### src/rtl/triangle_raster_ctrl.sv
// Triangle coverage sequencer: scans the vertex bounding box row-major and tests each pixel
// with one edge-sign unit shared over the three edges; covered pixels leave on valid/ready.
module triangle_raster_ctrl #(
  parameter int unsigned COORD_W   = 12,
  parameter bit          INCLUSIVE = 1'b1
) (
  input  logic               clk,
  input  logic               rst,
  input  logic               start,
  input  logic [COORD_W-1:0] p1x,
  input  logic [COORD_W-1:0] p1y,
  input  logic [COORD_W-1:0] p2x,
  input  logic [COORD_W-1:0] p2y,
  input  logic [COORD_W-1:0] p3x,
  input  logic [COORD_W-1:0] p3y,
  output logic               busy,
  output logic               out_valid,
  input  logic               out_ready,
  output logic [COORD_W-1:0] out_x,
  output logic [COORD_W-1:0] out_y,
  output logic               done
);

  localparam int unsigned DW = COORD_W + 1;
  localparam int unsigned PW = 2 * COORD_W + 2;
  localparam int unsigned SW = 2 * COORD_W + 3;

  typedef logic [COORD_W-1:0] coord_t;

  typedef enum logic [2:0] {
    StIdle,
    StBbox,
    StEval0,
    StEval1,
    StEval2,
    StEmit,
    StDone
  } state_t;

  state_t       state_q, state_d;
  coord_t [2:0] vx_q, vx_d, vy_q, vy_d;
  coord_t       xmin_q, xmin_d, xmax_q, xmax_d, ymin_q, ymin_d, ymax_q, ymax_d;
  coord_t       x_q, x_d, y_q, y_d;
  coord_t       out_x_q, out_x_d, out_y_q, out_y_d;
  logic         acc_q, acc_d;

  function automatic coord_t min3(input coord_t a, input coord_t b, input coord_t c);
    coord_t m;
    m = (a < b) ? a : b;
    return (c < m) ? c : m;
  endfunction

  function automatic coord_t max3(input coord_t a, input coord_t b, input coord_t c);
    coord_t m;
    m = (a > b) ? a : b;
    return (c > m) ? c : m;
  endfunction

  // Edge operand mux: EVAL0 p1->p2, EVAL1 p2->p3, otherwise p3->p1.
  coord_t ax, ay, bx, by;
  always_comb begin
    ax = vx_q[2];
    ay = vy_q[2];
    bx = vx_q[0];
    by = vy_q[0];
    if (state_q == StEval0) begin
      ax = vx_q[0];
      ay = vy_q[0];
      bx = vx_q[1];
      by = vy_q[1];
    end else if (state_q == StEval1) begin
      ax = vx_q[1];
      ay = vy_q[1];
      bx = vx_q[2];
      by = vy_q[2];
    end
  end

  logic signed [DW-1:0] dtx, day, dax, dty;
  logic signed [PW-1:0] prod_a, prod_b;
  logic signed [SW-1:0] s;
  logic                 pass;

  assign dtx    = $signed({1'b0, x_q}) - $signed({1'b0, bx});
  assign day    = $signed({1'b0, ay}) - $signed({1'b0, by});
  assign dax    = $signed({1'b0, ax}) - $signed({1'b0, bx});
  assign dty    = $signed({1'b0, y_q}) - $signed({1'b0, by});
  assign prod_a = PW'(dtx) * PW'(day);
  assign prod_b = PW'(dax) * PW'(dty);
  assign s      = SW'(prod_a) - SW'(prod_b);
  assign pass   = ~s[SW-1] & (INCLUSIVE | (|s));

  logic x_at_max, last;
  assign x_at_max = (x_q == xmax_q);
  assign last     = x_at_max && (y_q == ymax_q);

  always_comb begin
    state_d = state_q;
    vx_d    = vx_q;
    vy_d    = vy_q;
    xmin_d  = xmin_q;
    xmax_d  = xmax_q;
    ymin_d  = ymin_q;
    ymax_d  = ymax_q;
    x_d     = x_q;
    y_d     = y_q;
    out_x_d = out_x_q;
    out_y_d = out_y_q;
    acc_d   = acc_q;
    case (state_q)
      StIdle: begin
        if (start) begin
          vx_d    = {p3x, p2x, p1x};
          vy_d    = {p3y, p2y, p1y};
          state_d = StBbox;
        end
      end
      StBbox: begin
        xmin_d  = min3(vx_q[0], vx_q[1], vx_q[2]);
        xmax_d  = max3(vx_q[0], vx_q[1], vx_q[2]);
        ymin_d  = min3(vy_q[0], vy_q[1], vy_q[2]);
        ymax_d  = max3(vy_q[0], vy_q[1], vy_q[2]);
        x_d     = xmin_d;
        y_d     = ymin_d;
        state_d = StEval0;
      end
      StEval0: begin
        acc_d   = pass;
        state_d = StEval1;
      end
      StEval1: begin
        acc_d   = acc_q & pass;
        state_d = StEval2;
      end
      StEval2, StEmit: begin
        if (state_q == StEval2 && acc_q && pass) begin
          out_x_d = x_q;
          out_y_d = y_q;
          state_d = StEmit;
        end else if (state_q == StEval2 || out_ready) begin
          // Advance the scan; the max test precedes the increment so the top code never wraps.
          if (last) begin
            state_d = StDone;
          end else begin
            state_d = StEval0;
            if (!x_at_max) begin
              x_d = x_q + coord_t'(1);
            end else begin
              x_d = xmin_q;
              y_d = y_q + coord_t'(1);
            end
          end
        end
      end
      StDone:  state_d = StIdle;
      default: state_d = StIdle;
    endcase
  end

  always_ff @(posedge clk) begin
    if (rst) begin
      state_q <= StIdle;
      vx_q    <= '0;
      vy_q    <= '0;
      xmin_q  <= '0;
      xmax_q  <= '0;
      ymin_q  <= '0;
      ymax_q  <= '0;
      x_q     <= '0;
      y_q     <= '0;
      out_x_q <= '0;
      out_y_q <= '0;
      acc_q   <= 1'b0;
    end else begin
      state_q <= state_d;
      vx_q    <= vx_d;
      vy_q    <= vy_d;
      xmin_q  <= xmin_d;
      xmax_q  <= xmax_d;
      ymin_q  <= ymin_d;
      ymax_q  <= ymax_d;
      x_q     <= x_d;
      y_q     <= y_d;
      out_x_q <= out_x_d;
      out_y_q <= out_y_d;
      acc_q   <= acc_d;
    end
  end

  assign busy      = (state_q != StIdle);
  assign out_valid = (state_q == StEmit);
  assign done      = (state_q == StDone);
  assign out_x     = out_x_q;
  assign out_y     = out_y_q;

endmodule

### config.mk
export PLATFORM = ihp-sg13g2
export DESIGN_NAME = triangle_raster_ctrl
export DESIGN_NICKNAME = d
export VERILOG_FILES = /design/src/rtl/triangle_raster_ctrl.sv
export SDC_FILE = /design/constraint.sdc
export NUM_CORES = 2
export LEC_CHECK = 0
export BUFFER_PORTS_ARGS = -buffer_cell sg13g2_buf_2
export CAP_MARGIN = 20
export CORE_UTILIZATION = 65
export CTS_CLUSTER_DIAMETER = 40
export DETAILED_ROUTE_END_ITERATION = 6
export PLACE_DENSITY = 0.82
export SYNTH_ARGS = -nofsm -noshare
export SYNTH_HDL_FRONTEND = slang
export SYNTH_SLANG_ARGS = --single-unit
export TNS_END_PERCENT = 5
### constraint.sdc
create_clock -name clk -period 6.6 [get_ports clk]
set_input_delay 1.32 -clock clk [delete_from_list [all_inputs] [get_ports clk]]
set_output_delay 1.32 -clock clk [all_outputs]
set_load 0.01 [all_outputs]
==> flow_metrics.tcl <==
set metrics [dict create \
    syn2layout_area_growth_pct 5.64 \
    startpoint_type "register" \
    final_nets 6791 \
    hold_viol 0 \
    wl_metal3_mm 79.5 \
    die_area_um2 134000 \
    yosysSeqAreaShare_pct 11.0 \
    min_period_ns 6.34 \
    drive_above_1_share_pct 8.31 \
    maxCapViolCount 0 \
    drt_iter0_markers 4901 \
    fillerInstances 5561 \
    clkSlewWorstSetupHoldPaths_ns 0.02 \
    drv_fanout 1 \
    grt_first_pass_wirelength_mm 283 \
    grt_max_degree 17 \
    worst-slew-pin-transition_ns 0.705 \
    min_path_type "reg -> reg" \
    coreArea_um2 109000 \
    period_share_pct 96.1 \
    routed_wl_mm 194 \
    cts_sinks 160 \
    row_count 87 \
    dpl.hpwl_mm 154 \
    ys.flop_type "dfrbpq_1" \
    detail_route.wl_per_cell_um 29.0 \
    dp.cells 6259 \
    syn_area_um2 71000 \
    ant_nets 0 \
    drv_slew 0 \
    fin_cells 6713 \
    tap_cells 0 \
    antenna_found_initial 0 \
    via_count 47700 \
    cts.path.max_buffers 3 \
    fmax_ghz 0.158 \
    setup_violations 0 \
    clockRootBuffer "buf_16" \
    drc 0 \
    avgSynthCellArea_um2 11.2 \
    worst_clock_skew_ns 0.0182 \
    relSlewSlack_pct 71.9 \
    synth_seq_cells 160 \
    clkLatencyLatePin_ns 0.30 \
    cp_common_cell "xnor2_1" \
    violations "fanout limit" \
    status "finished with violations" \
    start_util_pct 65.4 \
    cp_slowest_cell "o21ai_1" \
    slowest_delay_ns 0.30 \
    wl_metal2_mm 82.0 \
    layout_common_cells "nand2_1, buf_1, xnor2_1" \
    cp-end-kind "register" \
    htreeDepth 5 \
    grt.total_usage_pct 17.7 \
    cts_tree "done" \
    port_buffers 102 \
    vias_per_cell 7.10 \
    path_class "reg -> reg" \
    overflow 0 \
    grt_pass1_vias 41600 \
    route.metal4.wl_mm 30.3 \
    cp.arrival_ns 6.53 \
    cts_inserted_buffers 49 \
    num_antenna_cells 0 \
    dr.pass1.iters 6 \
    gp_congestion 0.618 \
    final_common_cell "nand2_1" \
    synth-warning-count 1 \
    required_ns 6.78 \
    pin_count 103 \
    syn_inst 6322 \
    netlist-cell-type-count 42 \
    die-height_um 366 \
    holdWs_ns 0.302 \
    crit_fanout 8 \
    die_w_um 366 \
]
## stage by stage
step | util [%] | worst slack (ns) | setup TNS (ns) | area (µm²)
after floorplan | - | 1.63 | 0 | 72200
after global placement | 63.1 | -0.355 | -14.58 | 68500
after detailed placement | 63.1 | -0.492 | -21.28 | 68500
after CTS | 66.2 | 0.00749 | 0 | 71800
after global routing | 69.1 | -0.153 | -3.67 | 75000
final | 69.1 | 0.259 | 0 | 75000
## Yosys cell counts (10+ instances only)
library cell	instances	share of area (%)
nand3_1	209	2.7
a21o_1	158	2.8
and3_1	51	0.91
xor2_1	203	4.1
mux2_1	222	5.7
xnor2_1	615	13
or4_1	17	0.35
nor3_2	13	0.30
dfrbpq_1	160	11
buf_2	224	2.9
or3_1	39	0.70
o21ai_1	547	7.0
nor2_1	562	5.7
buf_8	47	1.6
nor4_1	61	0.94
a22oi_1	146	2.2
nor2b_1	63	0.80
or2_1	91	1.2
nand4_1	79	1.2
nand2b_1	154	2.0
a221oi_1	134	2.7
nor3_1	168	2.1
buf_4	103	2.1
buf_1	450	4.6
nand2_1	801	8.2
nand3b_1	41	0.73
inv_1	140	1.1
buf_16	10	0.64
a21oi_1	557	7.1
and2_1	159	2.0
a21oi_2	24	0.49
and4_1	43	0.88
## registers in the layout, summed over array words and instances (netlist names)
register	cells
out_x	12
acc_q	1
y_q	12
vy_q	36
ymax_q	12
out_y	12
x_q	12
xmin_q	12
vx_q	36
xmax_q	12
state_q	3
## cells by family (layout without fill, tap and decap cells)
logic type | after synthesis | after routing | synth area share [%]
AOI/OAI and AO/OA | 1568 | 1568 | 22.4
xor gates and xnor gates | 818 | 818 | 16.7
buffers and inverters | 976 | 1208 | 12.9
DFF | 160 | 160 | 11.0
muxes | 223 | 223 | 5.70
other | 1 | 160 | 0.0102
and+or+nand+nor | 2576 | 2576 | 31.2
## metal layers
layer   global-route usage, %  vias up  part of all wire [%]
Metal5                  0.388        -                   1.3
Metal1                      -    22000                     -
Metal4                   3.73      219                    16
Metal2                   41.4    21500                    42
Metal3                   26.8     3914                    41
## worst max-delay path: cells and delay by family (launching register included)
family / cells / cell delay (ns)
compound gates: 9 / 1.40
xor+xnor: 10 / 1.70
buf+inv: 11 / 1.41
flops: 1 / 0.20
mux: 2 / 0.40
simple gates: 10 / 1.14
## worst paths after layout
kind / from / end / slack, ns / cells after the start
worst max-delay path: state_q[1] / out_x[10] / 0.26 / 42
worst min-delay path: xmax_q[5] / xmax_q[5] / 0.30 / 2
worst max register to register: state_q[1] / out_x[10] / 0.26 / 42
worst min register to register: xmax_q[5] / xmax_q[5] / 0.30 / 2
## final cells by class
cell class              instances  area (µm²)  area share [%]
clock buffers                  49        2220            2.96
inverters                     142         784            1.04
multi-input cells            5185       54500            72.6
flip-flops and latches        160        7840            10.5
tie cells                     160        1160            1.55
repair buffers               1017        8540            11.4
## what timing repair did
action | 4_1_cts | 5_1_grt
setup buffers | 99 | 308
pin swaps | 55 | 196
hold buffers | 0 | 0
setup endpoints to repair | 51 | 51
endpoints found under the hold margin | 0 | 0
gates resized for setup | 24 | 195
Power is not shown: default switching activity piles up to over one toggle a cycle in this logic, so the estimate is an artifact.
